This run uses the IHP SG13G2 PDK with a modified .lib file. The gates' delay, capacitance and power values were changed, so the results differ from those of the original IHP SG13G2. The other PDK files (.lef, .gds, wire RC) are unchanged.

`config.mk`:
```
export PLATFORM = ihp-sg13g2
export DESIGN_NAME = pet_vitals_engine_flat
export DESIGN_NICKNAME = d
export VERILOG_FILES = /design/src/rtl/pet_vitals_engine_pkg.sv /design/src/rtl/pet_vitals_engine_if.sv /design/src/rtl/pet_vitals_engine_prescaler.sv /design/src/rtl/pet_vitals_engine.sv /design/src/flat_wrapper.sv
export SDC_FILE = /design/constraint.sdc
export NUM_CORES = 1
export LEC_CHECK = 0
export BUFFER_PORTS_ARGS = -buffer_cell sg13g2_buf_2
export CORE_ASPECT_RATIO = 1.2
export CORE_MARGIN = 20
export CORE_UTILIZATION = 50
export DETAILED_ROUTE_END_ITERATION = 7
export HOLD_SLACK_MARGIN = 0.15
export LIB_FILES = /design/modified/sg13g2_stdcell_typ_1p20V_25C.lib
export PLACE_DENSITY = 0.77
export SETUP_SLACK_MARGIN = 0.1
export SLEW_MARGIN = 25
export SYNTH_ARGS = -nofsm -noshare
export SYNTH_HDL_FRONTEND = slang
export SYNTH_SLANG_ARGS = --single-unit
```
`constraint.sdc`:
```
create_clock -name clk -period 1.44 [get_ports clk]
set_clock_uncertainty 0.05 [all_clocks]
set_input_delay 0.216 -clock clk [delete_from_list [all_inputs] [get_ports clk]]
set_output_delay 0.216 -clock clk [all_outputs]
set_load 0.02 [all_outputs]
```
`src/rtl/pet_vitals_engine_pkg.sv`:
```
// Shared opcodes and life-state encoding for the pet vitals engine.
package pet_pkg;
   localparam logic [3:0] OP_ADD    = 4'h1;
   localparam logic [3:0] OP_SLEEP  = 4'h2;
   localparam logic [3:0] OP_WAKE   = 4'h3;
   localparam logic [3:0] OP_REVIVE = 4'hF;

   typedef enum logic [1:0] {
      ST_AWAKE = 2'd0,
      ST_SLEEP = 2'd1,
      ST_DECAY = 2'd2,
      ST_DEAD  = 2'd3
   } pet_state_t;
endpackage

```
`src/rtl/pet_vitals_engine_if.sv`:
```
// Care-command valid/ready channel between the command decoder and the vitals engine.
interface pet_cmd_if;
   logic       cmd_valid;
   logic       cmd_ready;
   logic [7:0] cmd_code;

   modport master (output cmd_valid, output cmd_code, input cmd_ready);
   modport slave  (input cmd_valid, input cmd_code, output cmd_ready);
endinterface

```
`src/rtl/pet_vitals_engine_prescaler.sv`:
```
// Free-running tick prescaler: one-cycle registered pulse while the count sits at TICK_DIV-1.
module pet_tick_prescaler #(
   parameter int unsigned TICK_DIV = 10_000_000
) (
   input  logic clk,
   input  logic reset,
   output logic tick
);
   localparam int unsigned CW = (TICK_DIV > 1) ? $clog2(TICK_DIV) : 1;
   localparam logic [CW-1:0] LAST = CW'(TICK_DIV - 1);

   logic [CW-1:0] count;
   logic [CW-1:0] count_next;

   always_comb begin
      count_next = (count == LAST) ? '0 : count + CW'(1);
   end

   // The pulse is registered from the next count so it coincides with count == LAST.
   always_ff @(posedge clk) begin
      if (reset) begin
         count <= '0;
         tick  <= 1'b0;
      end else begin
         count <= count_next;
         tick  <= (count_next == LAST);
      end
   end
endmodule

```
`src/rtl/pet_vitals_engine.sv`:
```
// Pet vitals engine: saturating vitals, per-tick randomised decay pass, care commands and life state.
module pet_vitals_engine
   import pet_pkg::*;
#(
   parameter int unsigned NUM_STATS  = 6,
   parameter int unsigned STAT_W     = 5,
   parameter int unsigned TICK_DIV   = 10_000_000,
   parameter int unsigned CMD_STEP   = 4,
   parameter int unsigned ENERGY_IDX = 4,
   parameter int unsigned HEALTH_IDX = 2
) (
   input  logic                          clk,
   input  logic                          reset,
   input  logic [7:0]                    rand_in,
   pet_cmd_if.slave                      cmd,
   output logic [NUM_STATS*STAT_W-1:0]   stats_flat,
   output logic                          is_sleeping,
   output logic                          alive,
   output logic                          second,
   output logic                          cmd_err
);
   localparam logic [STAT_W-1:0] STAT_MAX = '1;
   localparam logic [STAT_W-1:0] STEP     = STAT_W'(CMD_STEP);
   localparam logic [3:0]        LAST_IDX = 4'(NUM_STATS - 1);
   localparam logic [4:0]        N_STATS  = 5'(NUM_STATS);
   localparam logic [3:0]        ENERGY_I = 4'(ENERGY_IDX);
   localparam logic [3:0]        HEALTH_I = 4'(HEALTH_IDX);

   if (TICK_DIV < NUM_STATS + 2) begin : g_bad_tick_div
      $error("pet_vitals_engine: TICK_DIV must be >= NUM_STATS+2");
   end

   pet_state_t        state, state_next, ret_state, ret_next, post;
   logic [3:0]        idx, idx_next;
   logic [STAT_W-1:0] vitals [NUM_STATS];

   logic              wr_en, fill_max, err_next, cmd_fire;
   logic [3:0]        unit_idx, cidx, opcode;
   logic              unit_inc;
   logic [STAT_W-1:0] unit_amt, unit_in, unit_out;
   logic [STAT_W:0]   unit_sum;
   logic [STAT_W-1:0] health_after, energy_after;

   pet_tick_prescaler #(.TICK_DIV(TICK_DIV)) u_prescaler (
      .clk   (clk),
      .reset (reset),
      .tick  (second)
   );

   assign cmd.cmd_ready = (state != ST_DECAY);
   assign cmd_fire      = cmd.cmd_valid & cmd.cmd_ready;
   assign opcode        = cmd.cmd_code[7:4];
   assign cidx          = cmd.cmd_code[3:0];
   assign is_sleeping   = (state == ST_SLEEP);
   assign alive         = (state != ST_DEAD);

   // Single saturating add/sub unit shared by the decay pass and the ADD command.
   always_comb begin
      unit_in = '0;
      for (int unsigned i = 0; i < NUM_STATS; i++) begin
         if (unit_idx == 4'(i)) unit_in = vitals[i];
      end
      unit_sum = {1'b0, unit_in} + {1'b0, unit_amt};
      if (unit_inc) unit_out = unit_sum[STAT_W] ? STAT_MAX : unit_sum[STAT_W-1:0];
      else          unit_out = (unit_in < unit_amt) ? '0 : unit_in - unit_amt;
   end

   // End-of-pass decisions must see the vital written in this same final cycle.
   assign health_after = (HEALTH_I == LAST_IDX) ? unit_out : vitals[HEALTH_IDX];
   assign energy_after = (ENERGY_I == LAST_IDX) ? unit_out : vitals[ENERGY_IDX];

   always_comb begin
      state_next = state;
      ret_next   = ret_state;
      idx_next   = idx;
      post       = state;
      err_next   = 1'b0;
      wr_en      = 1'b0;
      fill_max   = 1'b0;
      unit_idx   = idx;
      unit_inc   = 1'b0;
      unit_amt   = '0;

      if (state == ST_DECAY) begin
         wr_en = 1'b1;
         if (ret_state == ST_SLEEP && idx == ENERGY_I) begin
            unit_inc = 1'b1;
            unit_amt = STAT_W'(1);
         end else begin
            unit_amt = STAT_W'(rand_in[idx[2:0]]);
         end
         if (idx == LAST_IDX) begin
            if (health_after == '0)
               state_next = ST_DEAD;
            else if (ret_state == ST_SLEEP && energy_after == STAT_MAX)
               state_next = ST_AWAKE;
            else
               state_next = ret_state;
         end else begin
            idx_next = idx + 4'd1;
         end
      end else begin
         if (cmd_fire) begin
            unit_idx = cidx;
            unit_inc = 1'b1;
            unit_amt = STEP;
            case (state)
               ST_AWAKE: begin
                  case (opcode)
                     OP_ADD:   if ({1'b0, cidx} < N_STATS) wr_en = 1'b1; else err_next = 1'b1;
                     OP_SLEEP: post = ST_SLEEP;
                     OP_WAKE:  post = ST_AWAKE;
                     default:  err_next = 1'b1;
                  endcase
               end
               ST_SLEEP: begin
                  case (opcode)
                     OP_SLEEP: post = ST_SLEEP;
                     OP_WAKE:  post = ST_AWAKE;
                     default:  err_next = 1'b1;
                  endcase
               end
               default: begin
                  if (opcode == OP_REVIVE) begin
                     fill_max = 1'b1;
                     post     = ST_AWAKE;
                  end else begin
                     err_next = 1'b1;
                  end
               end
            endcase
         end
         if (second && state != ST_DEAD) begin
            state_next = ST_DECAY;
            ret_next   = post;
            idx_next   = '0;
         end else begin
            state_next = post;
         end
      end
   end

   always_ff @(posedge clk) begin
      if (reset) begin
         state     <= ST_AWAKE;
         ret_state <= ST_AWAKE;
         idx       <= '0;
         cmd_err   <= 1'b0;
         for (int unsigned i = 0; i < NUM_STATS; i++) vitals[i] <= STAT_MAX;
      end else begin
         state     <= state_next;
         ret_state <= ret_next;
         idx       <= idx_next;
         cmd_err   <= err_next;
         for (int unsigned i = 0; i < NUM_STATS; i++) begin
            if (fill_max)
               vitals[i] <= STAT_MAX;
            else if (wr_en && unit_idx == 4'(i))
               vitals[i] <= unit_out;
         end
      end
   end

   always_comb begin
      stats_flat = '0;
      for (int unsigned i = 0; i < NUM_STATS; i++) begin
         stats_flat[i*STAT_W +: STAT_W] = vitals[i];
      end
   end
endmodule
```
`src/flat_wrapper.sv`:
```
// flat-port wrapper written by rule: the top's interface ports become plain ports
module pet_vitals_engine_flat import pet_pkg::*;
#(
   parameter int unsigned NUM_STATS  = 6,
   parameter int unsigned STAT_W     = 5,
   parameter int unsigned TICK_DIV   = 10_000_000,
   parameter int unsigned CMD_STEP   = 4,
   parameter int unsigned ENERGY_IDX = 4,
   parameter int unsigned HEALTH_IDX = 2
)
  (clk, reset, rand_in, stats_flat, is_sleeping, alive, second, cmd_err, cmd_cmd_valid, cmd_cmd_code, cmd_cmd_ready);
  pet_cmd_if cmd_i ();
  input  logic clk;
  input  logic reset;
  input  logic [7:0] rand_in;
  output logic [NUM_STATS*STAT_W-1:0] stats_flat;
  output logic is_sleeping;
  output logic alive;
  output logic second;
  output logic cmd_err;
  input wire logic [$bits(cmd_i.cmd_valid)-1:0] cmd_cmd_valid;
  input wire logic [$bits(cmd_i.cmd_code)-1:0] cmd_cmd_code;
  output wire logic [$bits(cmd_i.cmd_ready)-1:0] cmd_cmd_ready;
  assign cmd_i.cmd_valid = cmd_cmd_valid;
  assign cmd_i.cmd_code = cmd_cmd_code;
  assign cmd_cmd_ready = cmd_i.cmd_ready;
  pet_vitals_engine #(.NUM_STATS(NUM_STATS), .STAT_W(STAT_W), .TICK_DIV(TICK_DIV), .CMD_STEP(CMD_STEP), .ENERGY_IDX(ENERGY_IDX), .HEALTH_IDX(HEALTH_IDX)) u_core (.clk(clk), .reset(reset), .rand_in(rand_in), .cmd(cmd_i), .stats_flat(stats_flat), .is_sleeping(is_sleeping), .alive(alive), .second(second), .cmd_err(cmd_err));
endmodule
```
`ihp-sg13g2_excerpts/config.mk`:
```
# From ihp-sg13g2/config.mk (excerpt)
# The design's config.mk overrides what is set with ?=.
export DONT_USE_CELLS += \
sg13g2_lgcp_1 \
sg13g2_sighold \
sg13g2_slgcp_1 \
sg13g2_dfrbp_2
export IO_PLACER_V ?= Metal2
export IO_PLACER_H ?= Metal3
export CORE_MARGIN ?= 17.5
export PLACE_DENSITY ?= 0.65
export MIN_ROUTING_LAYER    ?= Metal2
export MAX_ROUTING_LAYER    ?= Metal5
```
`ihp-sg13g2_excerpts/tech.lef`:
```
# From ihp-sg13g2/lef/sg13g2_tech.lef (excerpt)
LAYER Metal1
  TYPE ROUTING ;
  DIRECTION HORIZONTAL ;
  PITCH 0.42 ;
  WIDTH 0.16 ;
END Metal1
LAYER Metal2
  TYPE ROUTING ;
  DIRECTION VERTICAL ;
  PITCH 0.48 ;
  WIDTH 0.20 ;
END Metal2
LAYER Metal3
  TYPE ROUTING ;
  DIRECTION HORIZONTAL ;
  PITCH 0.42 ;
  WIDTH 0.20 ;
END Metal3
LAYER Metal4
  TYPE ROUTING ;
  DIRECTION VERTICAL ;
  PITCH 0.48 ;
  WIDTH 0.20 ;
END Metal4
LAYER Metal5
  TYPE ROUTING ;
  DIRECTION HORIZONTAL ;
  PITCH 0.42 ;
  WIDTH 0.20 ;
END Metal5
# From ihp-sg13g2/lef/sg13g2_stdcell.lef (excerpt)
SITE CoreSite
  CLASS CORE ;
  SIZE 0.48 BY 3.78 ;
END CoreSite
```
`ihp-sg13g2_excerpts/setRC.tcl`:
```
# From ihp-sg13g2/setRC.tcl (excerpt)
# Resistance in kohm and capacitance in pF, per um of wire. Final timing uses extracted values instead.
set_layer_rc -layer Metal2 -resistance 2.53519E-03 -capacitance 1.69121E-04
set_layer_rc -layer Metal3 -resistance 1.54329E-03 -capacitance 1.82832E-04
set_layer_rc -layer Metal4 -resistance 6.31424E-04 -capacitance 1.66454E-04
set_layer_rc -layer Metal5 -resistance 6.84051E-04 -capacitance 8.57431E-05
set_wire_rc -signal -resistance 2.07259E-03 -capacitance 1.73072E-04
set_wire_rc -clock -resistance 2.48603E-03 -capacitance 1.44812E-04
```
`ihp-sg13g2_excerpts/modified/cells.lib`:
```
/* Modified .lib (not the original IHP SG13G2 values) */
/* An excerpt, not the whole library; the values are the modified ones that the flow read. Cells:
   for some kinds of gate, the type with the most total area after synthesis (run 1). Some cells of
   the worst setup path after layout (run 1) are included. Some of that path's arcs have their delay
   table, with only the index points near the path's slews and loads. Further tables are examples,
   with their first few index points only. Other cells, attributes and tables are omitted. */
/* /design/modified/sg13g2_stdcell_typ_1p20V_25C.lib (modified) */
library (sg13g2_stdcell_typ_1p20V_25C) {
  delay_model : table_lookup;
  capacitive_load_unit (1,pf);
  leakage_power_unit : "1pW";
  time_unit : "1ns";
  voltage_unit : "1V";
  nom_voltage : 1.2;
  power_lut_template (POWER_7x7ds1) {
    variable_1 : input_transition_time;
    variable_2 : total_output_net_capacitance;
  }
  lu_table_template (TIMING_DELAY_7x7ds1) {
    variable_1 : input_net_transition;
    variable_2 : total_output_net_capacitance;
  }
  power_lut_template (passive_POWER_7x1ds1) {
    variable_1 : input_transition_time;
  }
  cell (sg13g2_a21oi_1) {
    area : 9.072;
    cell_leakage_power : 82.4234;
    pin (Y) {
      direction : "output";
      function : "!((A1*A2)+B1)";
      timing () {
        related_pin : "A2";
        timing_sense : negative_unate;
        timing_type : combinational;
        cell_rise (TIMING_DELAY_7x7ds1) {
          index_1 ("0.0186, 0.0966");
          index_2 ("0.001, 0.0234");
          values ( \
            "0.0296706, 0.100684", \
            "0.0448872, 0.118604" \
          );
        }
      }
      internal_power () {
        related_pin : "B1";
        rise_power (POWER_7x7ds1) {
          index_1 ("0.0186, 0.0966, 0.174");
          index_2 ("0.001, 0.0234");
          values ( \
            "0.00220478, 0.00264468", \
            "0.00214634, 0.00240001", \
            "0.00229774, 0.00232475" \
          );
        }
      }
    }
    pin (A1) {
      direction : "input";
      capacitance : 0.0037674;
    }
    pin (A2) {
      direction : "input";
      capacitance : 0.00381186;
    }
    pin (B1) {
      direction : "input";
      capacitance : 0.00359786;
    }
  }
  cell (sg13g2_and3_2) {
    area : 12.7008;
    pin (X) {
      direction : "output";
      function : "(A*B*C)";
      timing () {
        related_pin : "A";
        timing_sense : positive_unate;
        timing_type : combinational;
        cell_fall (TIMING_DELAY_7x7ds1) {
          index_1 ("0.0186, 0.0966, 0.174");
          index_2 ("0.001, 0.0468");
          values ( \
            "0.0395035, 0.0748726", \
            "0.0605167, 0.0964251", \
            "0.0749806, 0.112253" \
          );
        }
      }
    }
    pin (A) {
      direction : "input";
      capacitance : 0.00260555;
    }
    pin (B) {
      direction : "input";
      capacitance : 0.00257444;
    }
    pin (C) {
      direction : "input";
      capacitance : 0.0025784;
    }
  }
  cell (sg13g2_and4_1) {
    area : 14.5152;
    cell_leakage_power : 92.6645;
    pin (X) {
      direction : "output";
      function : "(A*B*C*D)";
    }
    pin (A) {
      direction : "input";
      capacitance : 0.00241717;
    }
    pin (B) {
      direction : "input";
      capacitance : 0.00254571;
    }
    pin (C) {
      direction : "input";
      capacitance : 0.00254101;
    }
    pin (D) {
      direction : "input";
      capacitance : 0.00254913;
    }
  }
  cell (sg13g2_buf_1) {
    area : 7.2576;
    cell_leakage_power : 103.698;
    pin (X) {
      direction : "output";
      function : "A";
    }
    pin (A) {
      direction : "input";
      capacitance : 0.00201442;
    }
  }
  cell (sg13g2_buf_2) {
    area : 9.072;
    pin (X) {
      direction : "output";
      function : "A";
      timing () {
        related_pin : "A";
        timing_sense : positive_unate;
        timing_type : combinational;
        cell_fall (TIMING_DELAY_7x7ds1) {
          index_1 ("0.0186, 0.0966");
          index_2 ("0.001, 0.0468, 0.078");
          values ( \
            "0.0354077, 0.0710894, 0.0914695", \
            "0.0564506, 0.0928864, 0.113316" \
          );
        }
      }
    }
    pin (A) {
      direction : "input";
      capacitance : 0.00233114;
    }
  }
  cell (sg13g2_dfrbpq_1) {
    area : 48.9888;
    cell_leakage_power : 464.57;
    pin (Q) {
      direction : "output";
      function : "IQ";
      timing () {
        related_pin : "CLK";
        timing_sense : non_unate;
        timing_type : rising_edge;
        cell_rise (TIMING_DELAY_7x7ds1) {
          index_1 ("0.0186, 0.0966, 0.174");
          index_2 ("0.0234, 0.039, 0.0648");
          values ( \
            "0.17946, 0.214546, 0.272761", \
            "0.210359, 0.245539, 0.303463", \
            "0.231053, 0.266224, 0.324139" \
          );
        }
      }
    }
    pin (CLK) {
      direction : "input";
      capacitance : 0.00279738;
      internal_power () {
        rise_power (passive_POWER_7x1ds1) {
          index_1 ("0.0186, 0.0966");
          values ( \
            "0.0161283, 0.0155643" \
          );
        }
      }
    }
    pin (D) {
      direction : "input";
      capacitance : 0.00143382;
    }
    pin (RESET_B) {
      direction : "input";
      capacitance : 0.00513753;
    }
    ff (IQ,IQN) {
      clear : "RESET_B'";
      clocked_on : "CLK";
      next_state : "D";
    }
  }
  cell (sg13g2_inv_1) {
    area : 5.4432;
    cell_leakage_power : 43.4722;
    pin (Y) {
      direction : "output";
      function : "!(A)";
      timing () {
        related_pin : "A";
        timing_sense : negative_unate;
        timing_type : combinational;
        cell_rise (TIMING_DELAY_7x7ds1) {
          index_1 ("0.0186, 0.0966");
          index_2 ("0.001, 0.0234, 0.039");
          values ( \
            "0.0102824, 0.0424484, 0.0640685", \
            "0.0199167, 0.0636895, 0.086171" \
          );
        }
      }
    }
    pin (A) {
      direction : "input";
      capacitance : 0.00252336;
    }
  }
  cell (sg13g2_mux2_1) {
    area : 18.144;
    cell_leakage_power : 317.777;
    pin (X) {
      direction : "output";
      function : "(!S*A0)+(S*A1)";
      timing () {
        related_pin : "A0";
        timing_sense : positive_unate;
        timing_type : combinational;
        cell_rise (TIMING_DELAY_7x7ds1) {
          index_1 ("0.0186, 0.0966, 0.174");
          index_2 ("0.001, 0.0234, 0.039");
          values ( \
            "0.0606548, 0.114873, 0.148953", \
            "0.08792, 0.142394, 0.176548", \
            "0.106474, 0.161633, 0.195897" \
          );
        }
      }
    }
    pin (A0) {
      direction : "input";
      capacitance : 0.00311422;
    }
    pin (A1) {
      direction : "input";
      capacitance : 0.00323076;
    }
    pin (S) {
      direction : "input";
      capacitance : 0.00565635;
    }
  }
  cell (sg13g2_nand4_1) {
    area : 10.8864;
    cell_leakage_power : 77.836;
    pin (Y) {
      direction : "output";
      function : "!(A*B*C*D)";
      timing () {
        related_pin : "A";
        timing_sense : negative_unate;
        timing_type : combinational;
        cell_rise (TIMING_DELAY_7x7ds1) {
          index_1 ("0.0186, 0.0966, 0.174");
          index_2 ("0.001, 0.0234");
          values ( \
            "0.015535, 0.0517289", \
            "0.0299394, 0.0763789", \
            "0.0370908, 0.0960359" \
          );
        }
      }
    }
    pin (A) {
      direction : "input";
      capacitance : 0.00235424;
    }
    pin (B) {
      direction : "input";
      capacitance : 0.00246848;
    }
    pin (C) {
      direction : "input";
      capacitance : 0.00248384;
    }
    pin (D) {
      direction : "input";
      capacitance : 0.00245946;
    }
  }
  cell (sg13g2_nor2_1) {
    area : 7.2576;
    cell_leakage_power : 101.167;
    pin (Y) {
      direction : "output";
      function : "!(A+B)";
      internal_power () {
        related_pin : "B";
        rise_power (POWER_7x7ds1) {
          index_1 ("0.0186, 0.0966, 0.174");
          index_2 ("0.001, 0.0234, 0.039");
          values ( \
            "0.00347819, 0.00412875, 0.00413265", \
            "0.0033483, 0.00373434, 0.00378965", \
            "0.00358824, 0.0036999, 0.00372955" \
          );
        }
      }
    }
    pin (A) {
      direction : "input";
      capacitance : 0.00285824;
    }
    pin (B) {
      direction : "input";
      capacitance : 0.00274392;
    }
  }
  cell (sg13g2_nor2b_2) {
    area : 12.7008;
    pin (Y) {
      direction : "output";
      function : "!(A+!B_N)";
      timing () {
        related_pin : "B_N";
        timing_sense : positive_unate;
        timing_type : combinational;
        cell_rise (TIMING_DELAY_7x7ds1) {
          index_1 ("0.0966, 0.174");
          index_2 ("0.001, 0.0468");
          values ( \
            "0.0839405, 0.181531", \
            "0.102118, 0.20028" \
          );
        }
      }
    }
    pin (A) {
      direction : "input";
      capacitance : 0.00533135;
    }
    pin (B_N) {
      direction : "input";
      capacitance : 0.00251964;
    }
  }
  cell (sg13g2_o21ai_1) {
    area : 9.072;
    cell_leakage_power : 125.374;
    pin (Y) {
      direction : "output";
      function : "!((A1+A2)*B1)";
      timing () {
        related_pin : "A1";
        timing_sense : negative_unate;
        timing_type : combinational;
        cell_rise (TIMING_DELAY_7x7ds1) {
          index_1 ("0.0186, 0.0966");
          index_2 ("0.001, 0.0234, 0.039");
          values ( \
            "0.0327523, 0.109577, 0.162182", \
            "0.0467207, 0.125456, 0.178199" \
          );
        }
      }
    }
    pin (A1) {
      direction : "input";
      capacitance : 0.00360756;
    }
    pin (A2) {
      direction : "input";
      capacitance : 0.00357444;
    }
    pin (B1) {
      direction : "input";
      capacitance : 0.0034343;
    }
  }
  cell (sg13g2_or2_1) {
    area : 9.072;
    cell_leakage_power : 148.215;
    pin (X) {
      direction : "output";
      function : "(A+B)";
    }
    pin (A) {
      direction : "input";
      capacitance : 0.00241938;
    }
    pin (B) {
      direction : "input";
      capacitance : 0.00225118;
    }
  }
  cell (sg13g2_or4_1) {
    area : 14.5152;
    pin (X) {
      direction : "output";
      function : "(A+B+C+D)";
      timing () {
        related_pin : "B";
        timing_sense : positive_unate;
        timing_type : combinational;
        cell_fall (TIMING_DELAY_7x7ds1) {
          index_1 ("0.0186, 0.0966");
          index_2 ("0.001, 0.0234");
          values ( \
            "0.157753, 0.233384", \
            "0.18083, 0.256599" \
          );
        }
      }
    }
    pin (A) {
      direction : "input";
      capacitance : 0.00253609;
    }
    pin (B) {
      direction : "input";
      capacitance : 0.00244721;
    }
    pin (C) {
      direction : "input";
      capacitance : 0.0024151;
    }
    pin (D) {
      direction : "input";
      capacitance : 0.00233464;
    }
  }
  cell (sg13g2_tiehi) {
    area : 7.2576;
    cell_leakage_power : 41.8076;
    pin (L_HI) {
      direction : "output";
      function : "1";
    }
  }
  cell (sg13g2_xnor2_1) {
    area : 14.5152;
    cell_leakage_power : 239.563;
    pin (Y) {
      direction : "output";
      function : "!(A^B)";
      timing () {
        related_pin : "A";
        timing_sense : non_unate;
        timing_type : combinational;
        cell_rise (TIMING_DELAY_7x7ds1) {
          index_1 ("0.0186, 0.0966, 0.174");
          index_2 ("0.001, 0.0234");
          values ( \
            "0.0478686, 0.164045", \
            "0.0721053, 0.192353", \
            "0.0871615, 0.216803" \
          );
        }
      }
    }
    pin (A) {
      direction : "input";
      capacitance : 0.0069148;
    }
    pin (B) {
      direction : "input";
      capacitance : 0.00625862;
    }
  }
}
```
Results with the modified .lib:
Cells and area after synthesis (run 1), for the excerpt's cell types --
Cells by type:
- dfrbpq_1 | count 64, area 3135.3 um2
- nor2_1 | count 61, area 442.7 um2
- a21oi_1 | count 48, area 435.5 um2
- buf_1 | count 29, area 210.5 um2
- o21ai_1 | count 23, area 208.7 um2
- xnor2_1 | count 14, area 203.2 um2
- nand4_1 | count 18, area 196.0 um2
- inv_1 | count 30, area 163.3 um2
- mux2_1 | count 7, area 127.0 um2
- and4_1 | count 5, area 72.6 um2
- buf_2 | count 4, area 36.3 um2
- or2_1 | count 3, area 27.2 um2
- or4_1 | count 1, area 14.5 um2
- and3_2 | count 1, area 12.7 um2
- nor2b_2 | count 1, area 12.7 um2
- tiehi | count 1, area 7.3 um2
- other types (22) | count 164, area 1791.8 um2
- all cells | count 474, area 7097.1 um2

Cell delays on the worst setup path of the routed design (run 1) --
With extracted wires. A load is pins plus wire; the timer also models wire resistance, so a delay can differ from the table's value at that load.
Start of the path: kind register -> register, clock arrival at the launching flip-flop 0.1688 ns
Arc by arc:
- dfrbpq_1 | timing arc CLK -> Q, edge in and out rise -> rise, input wire delay 0.0000 ns, slew at the input 0.0162 ns, load capacitance 0.0289 pF, cell delay 0.1908 ns
- nor2b_2 | timing arc B_N -> Y, edge in and out rise -> rise, input wire delay 0.0002 ns, slew at the input 0.0995 ns, load capacitance 0.0121 pF, cell delay 0.1082 ns
- nor2_2 | timing arc B -> Y, edge in and out rise -> fall, input wire delay 0.0001 ns, slew at the input 0.0535 ns, load capacitance 0.0323 pF, cell delay 0.0548 ns
- buf_2 | timing arc A -> X, edge in and out fall -> fall, input wire delay 0.0006 ns, slew at the input 0.0457 ns, load capacitance 0.0389 pF, cell delay 0.0723 ns
- o21ai_1 | timing arc A1 -> Y, edge in and out fall -> rise, input wire delay 0.0004 ns, slew at the input 0.0417 ns, load capacitance 0.0210 pF, cell delay 0.1059 ns
- a22oi_1 | timing arc A2 -> Y, edge in and out rise -> fall, input wire delay 0.0001 ns, slew at the input 0.1156 ns, load capacitance 0.0155 pF, cell delay 0.0817 ns
- and3_2 | timing arc A -> X, edge in and out fall -> fall, input wire delay 0.0002 ns, slew at the input 0.0631 ns, load capacitance 0.0120 pF, cell delay 0.0600 ns
- or4_1 | timing arc B -> X, edge in and out fall -> fall, input wire delay 0.0001 ns, slew at the input 0.0190 ns, load capacitance 0.0208 pF, cell delay 0.2246 ns
- buf_1 | timing arc A -> X, edge in and out fall -> fall, input wire delay 0.0004 ns, slew at the input 0.0899 ns, load capacitance 0.0080 pF, cell delay 0.0581 ns
- a21oi_1 | timing arc A2 -> Y, edge in and out fall -> rise, input wire delay 0.0002 ns, slew at the input 0.0205 ns, load capacitance 0.0092 pF, cell delay 0.0561 ns
- a22oi_1 | timing arc B1 -> Y, edge in and out rise -> fall, input wire delay 0.0001 ns, slew at the input 0.0564 ns, load capacitance 0.0117 pF, cell delay 0.0534 ns
- buf_8 | timing arc A -> X, edge in and out fall -> fall, input wire delay 0.0002 ns, slew at the input 0.0499 ns, load capacitance 0.0374 pF, cell delay 0.0526 ns
- a22oi_1 | timing arc B2 -> Y, edge in and out fall -> rise, input wire delay 0.0005 ns, slew at the input 0.0171 ns, load capacitance 0.0036 pF, cell delay 0.0342 ns
At the end point: arrival time 1.3242 ns, required time 1.4655 ns, slack 0.1413 ns

Results with the modified .lib:
==> results of run 1 <==
-- layer usage --
metal	share of wire	wire, microns	track usage
Metal3	0.38	5710	0.113
Metal2	0.56	8320	0.228
Metal4	0.058	869	0.00110
Metal5	0.0015	22	0
-- repair_timing --
item,4_1_cts,5_1_grt
hold buffers,1,0
hold endpoints to repair,1,0
setup endpoints to repair,0,29
setup buffers,0,13
resized for setup,0,3
-- Yosys cell counts (all sizes together), types with 2 or more instances --
cell and number:
nand2 27, or2 3, dfrbpq 64, nor2b 14, buf 39, xnor2 14
a21oi 48, or3 2, nand3 19, nor4 7, nand2b 7, and4 5
and3 5, a22oi 22, nor3 17, and2 8, mux2 7, o21ai 23
nor2 63, a221oi 5, inv 30, mux4 2, nand4 18, a21o 9
xor2 13
-- logic make-up after synthesis --
| logic type | Yosys count | synth area share |
|---|---|---|
| AOI/OAI and AO/OA | 107 | 0.151 |
| xor gates and xnor gates | 27 | 0.0552 |
| buffers and inverters | 69 | 0.0726 |
| DFF | 64 | 0.442 |
| muxes | 9 | 0.0286 |
| other | 1 | 0.00102 |
| and+or+nand+nor | 197 | 0.250 |
-- path summary, 6_finish.rpt --
kind,cells past startpoint,slack [ns],startpoint,to
max,12,0.14,u_core.state[1],u_core.vitals[0][1]
min,2,0.16,u_core.ret_state[1],u_core.ret_state[1]
max reg2reg,12,0.14,u_core.state[1],u_core.vitals[0][1]
min reg2reg,2,0.16,u_core.ret_state[1],u_core.ret_state[1]
-- state kept, by name (all words and copies together) (netlist names) --
name,cells
u_core.vitals,30
u_core.u_prescaler.count,24
u_core.idx,4
u_core.ret_state,2
u_core.state,2
u_core.cmd_err,1
u_core.u_prescaler.tick,1
-- worst max-delay path, stage by stage, from the launching register on --
cell and delay [ns]:
dfrbpq_1 0.19, nor2b_2 0.11, nor2_2 0.05, buf_2 0.07
o21ai_1 0.11, a22oi_1 0.08, and3_2 0.06, or4_1 0.22
buf_1 0.06, a21oi_1 0.06, a22oi_1 0.05, buf_8 0.05
a22oi_1 0.03
-- power by group through the flow --
stage	sequential (W)	combinational [W]	clock (W)
after floorplan	0.00339	0.000182	0
after global placement	0.00339	0.000225	0
after detailed placement	0.00339	0.000229	0
after CTS	0.00337	0.000234	0.00156
after global routing	0.00337	0.000282	0.00164
final	0.00337	0.000260	0.00154
-- final cells by class --
class / instances / area (sq um)
tie cells: 64 / 464
multi-input cells: 340 / 3440
flip-flops and latches: 64 / 3140
repair buffers: 96 / 835
inverters: 30 / 163
fillers: 741 / 5100
clock buffers: 17 / 392
-- through the flow --
step           instance area, sq um  std cells  hold slack, ns  worst slack (ns)
2_1_floorplan                  7560        537           0.142             0.265
3_3_place_gp                   7890        580           0.156             0.155
3_5_place_dp                   7890        580           0.159            0.0938
4_1_cts                        8300        598           0.164             0.118
5_1_grt                        8430        611           0.174            0.0818
6_report                       8430        611           0.164             0.141
==> metrics.cfg, run 1 <==
[finish]
fin_util=0.623
area_growth_pct=18.8
final_cell_mix=tiehi, dfrbpq_1, nor2_1
final_common_cell=tiehi
final_net_count=632
drive_gt1_frac=0.144
antenna_cells=0

[place]
place_congestion=0.486
dp_hpwl_microns=11500
io_buffer_count=53

[power]
pwr-share-seq=0.653
power_density_nw_per_um2=613
p_leak_nw=275
power_w=0.00517
vdd_ir_drop_max_mv=7.04
power.internal_w=0.00453
clock_power_share=0.297
p_sw_w=0.000635
combPwrFrac=0.050
swShare=0.123

[cts]
cts.path.max_buffers=2
tritoncts=built
cts_sinks=64
cts_root_buf=buf_4
cts_buffers=17
clock_latency_ns=0.17
htreeDepth=4
cts.clk_slew.worst_paths_ns=0.02

[logic_synthesis]
synth-seq-area-share=0.442
synth-seq-cells=64
syn_area_sq_um=7100
netlist-cell-type-count=38
yosys_most_used_dff=dfrbpq_1
ys_top_cells_by_area=dfrbpq_1, nor2_1, a21oi_1, a22oi_1, buf_1
ys_warn_count=2
postSynthCellCount=474
synth_top_area_share=0.442
yosysTopAreaCell=dfrbpq_1
syn_area_per_cell_sq_um=15.0

[route]
vias=3805
wl_per_cell_microns=24.4
ant_nets=0
dr.pass1.iters=4
wl_microns=14900
drtIter0Drc=329
vias_per_cell=6.23
drc_errors=0

[run]
cap_violations=0

[setup_path]
crit_type=flip-flop to flip-flop
end_kind=flip-flop
worstPathArrival_ns=1.32
cp_max_fo=8
critical_path_required_ns=1.47
start_kind=flip-flop

[run_status]
failed_checks=fanout limit
status=finished with violations

[floorplanning]
ioPinCount=54
start_util=0.525
nWellTaps=0
dieArea_sq_um=25400
placeableCoreArea_sq_um=13500
die_h_microns=171
std_cell_rows=33
die_x_microns=149

[grt]
overflow=0
track_usage=0.0821
grt_max_degree=17
grt_pass1_wl_microns=23300
grt_pass1_vias=3671
antenna_found_initial=0

[sta]
rsz0062_at_grt=true
drv_slew=0
min_period_ns=1.30
final-setup-viol-count=0
drv_fanout=1
tightestPinTransition_ns=0.275
fin_crit_sh=0.902
fin_setup_tns_ns=0
hold_viol_final=0
relSlewSlack=0.890
fmax_mhz=770

[min_path]
hp-class=flip-flop to flip-flop

Power figures use the tool's default switching activity.
==> run 2: changes to the inputs <==
--- a/config.mk
+++ b/config.mk
@@ -5,7 +5,7 @@
 export SDC_FILE = /design/constraint.sdc
 export NUM_CORES = 1
 export LEC_CHECK = 0
-export BUFFER_PORTS_ARGS = -buffer_cell sg13g2_buf_2
+export BUFFER_PORTS_ARGS = -buffer_cell sg13g2_buf_4
 export CORE_ASPECT_RATIO = 1.2
 export CORE_MARGIN = 20
 export CORE_UTILIZATION = 50
Results with the modified .lib:
==> metrics.cfg, run 2 (same netlist as run 1, synthesis figures left out) <==
[run_status]
status=finished with violations
failed_checks=fanout limit

[floorplanning]
std_cell_rows=33
ioPinCount=54
placeableCoreArea_sq_um=13500
dieArea_sq_um=25400
die_x_microns=149
die_h_microns=171
start_util=0.525
nWellTaps=0

[cts]
cts.clk_slew.worst_paths_ns=0.02
tritoncts=built
cts.path.max_buffers=2
clock_latency_ns=0.17
cts_root_buf=buf_4
cts_sinks=64
cts_buffers=17
htreeDepth=4

[sta]
fin_setup_tns_ns=0
drv_fanout=1
hold_slack_ns=0.164
rsz0062_at_grt=true
final.setup.worst_slack_ns=0.129
tightestPinTransition_ns=0.324
final-setup-viol-count=0
fin_crit_sh=0.910
drv_slew=0
min_period_ns=1.31
fmax_mhz=763
relSlewSlack=0.871
hold_viol_final=0

[finish]
drive_gt1_frac=0.141
final_net_count=630
final_cell_count_no_fill=609
final_cell_mix=tiehi, dfrbpq_1, nor2_1
reg_top3=u_core.vitals (30), u_core.u_prescaler.count (24), u_core.idx (4)
area_growth_pct=23.0
antenna_cells=0
final_common_cell=tiehi
largest_reg_flops=30
largest-register=u_core.vitals

[place]
dp_hpwl_microns=11900
place_congestion=0.471
io_buffer_count=53
dp_slack_ns=0.116
place_inst=578

[route]
vias_per_cell=6.14
dr.pass1.iters=4
dr_wl_metal4_microns=1130
drt-metal2-wl_microns=8290
metal3_length_microns=5640
wl_microns=15100
ant_nets=0
wl_per_cell_microns=24.8
vias=3740
drtIter0Drc=277
drc_errors=0

[setup_path]
crit_type=flip-flop to flip-flop
critical_path_required_ns=1.46
start_kind=flip-flop
end_kind=flip-flop
worstPathArrival_ns=1.33
cp_max_fo=7
cp-startpoint=u_core.state[1]
r2r-start=u_core.state[1]

[min_path]
holdCritStartpoint=u_core.ret_state[1]
hp-class=flip-flop to flip-flop

[grt]
grt_max_degree=17
antenna_found_initial=0
track_usage=0.0840
grt_pass1_vias=3529
grt_pass1_wl_microns=23800
overflow=0

[power]
vdd_ir_drop_max_mv=8.93
power_density_nw_per_um2=594
p_leak_nw=275

[run]
cap_violations=0

==> run 2: cell types whose count changed in the layout (fill, tap and decap cells not counted), sizes merged <==
cell / delta
buf: -4
dlygate4sd3: +2
==> run 2: power breakdown <==
| part | switching (W) | total (W) | internal (W) |
|---|---|---|---|
| clock | 0.000466 | 0.00153 | 0.00106 |
| sequential | 0.00000757 | 0.00337 | 0.00337 |
| combinational | 0.000153 | 0.000284 | 0.000130 |
| total | 0.000627 | 0.00518 | 0.00456 |
==> run 2: final cells by class <==
| type | instances | area [sq um] |
|---|---|---|
| fill | 691 | 4800 |
| multi-input combinational | 340 | 3440 |
| sequential | 64 | 3140 |
| timing repair buffer | 94 | 1130 |
| tie | 64 | 464 |
| clock buffer | 17 | 392 |
| inverter | 30 | 163 |
==> run 2: through the flow <==
stage,total power (W),area [sq um],utilization
after floorplan,0.00357,7560,-
after global placement,0.00363,8170,0.604
after detailed placement,0.00364,8170,0.604
after CTS,0.00518,8610,0.636
after global routing,0.00532,8730,0.645
final,0.00518,8730,0.645
==> run 2: path summary, 6_finish.rpt <==
kind	to	slack, ns	cells after the start
setup / recovery	u_core.vitals[0][1]	0.13	12
hold / removal	u_core.ret_state[1]	0.16	2
setup reg to reg	u_core.vitals[0][1]	0.13	12
hold reg to reg	u_core.ret_state[1]	0.16	2
==> run 2: what timing repair did <==
action | CTS | global route
endpoints found under the setup margin | 0 | 28
setup buffers | 0 | 11
hold endpoints to repair | 3 | 0
resized for setup | 0 | 3
hold buffers | 3 | 0
==> run 2: per-layer routing <==
| layer | up-vias | global-route usage | part of all wire |
|---|---|---|---|
| Metal1 | 1891 | - | - |
| Metal2 | 1683 | 0.235 | 0.55 |
| Metal3 | 164 | 0.110 | 0.37 |
| Metal4 | 2 | 0.00697 | 0.075 |
| Metal5 | - | 0 | 0.00073 |
==> run 2: critical path: stages (launching register included) <==
cell	delay (ns)
dfrbpq_1	0.17
nor2b_2	0.08
nor2_2	0.09
buf_2	0.08
mux2_1	0.14
o21ai_1	0.06
a221oi_1	0.05
or4_1	0.24
buf_1	0.05
a21oi_1	0.07
a22oi_1	0.05
buf_8	0.05
a22oi_1	0.03
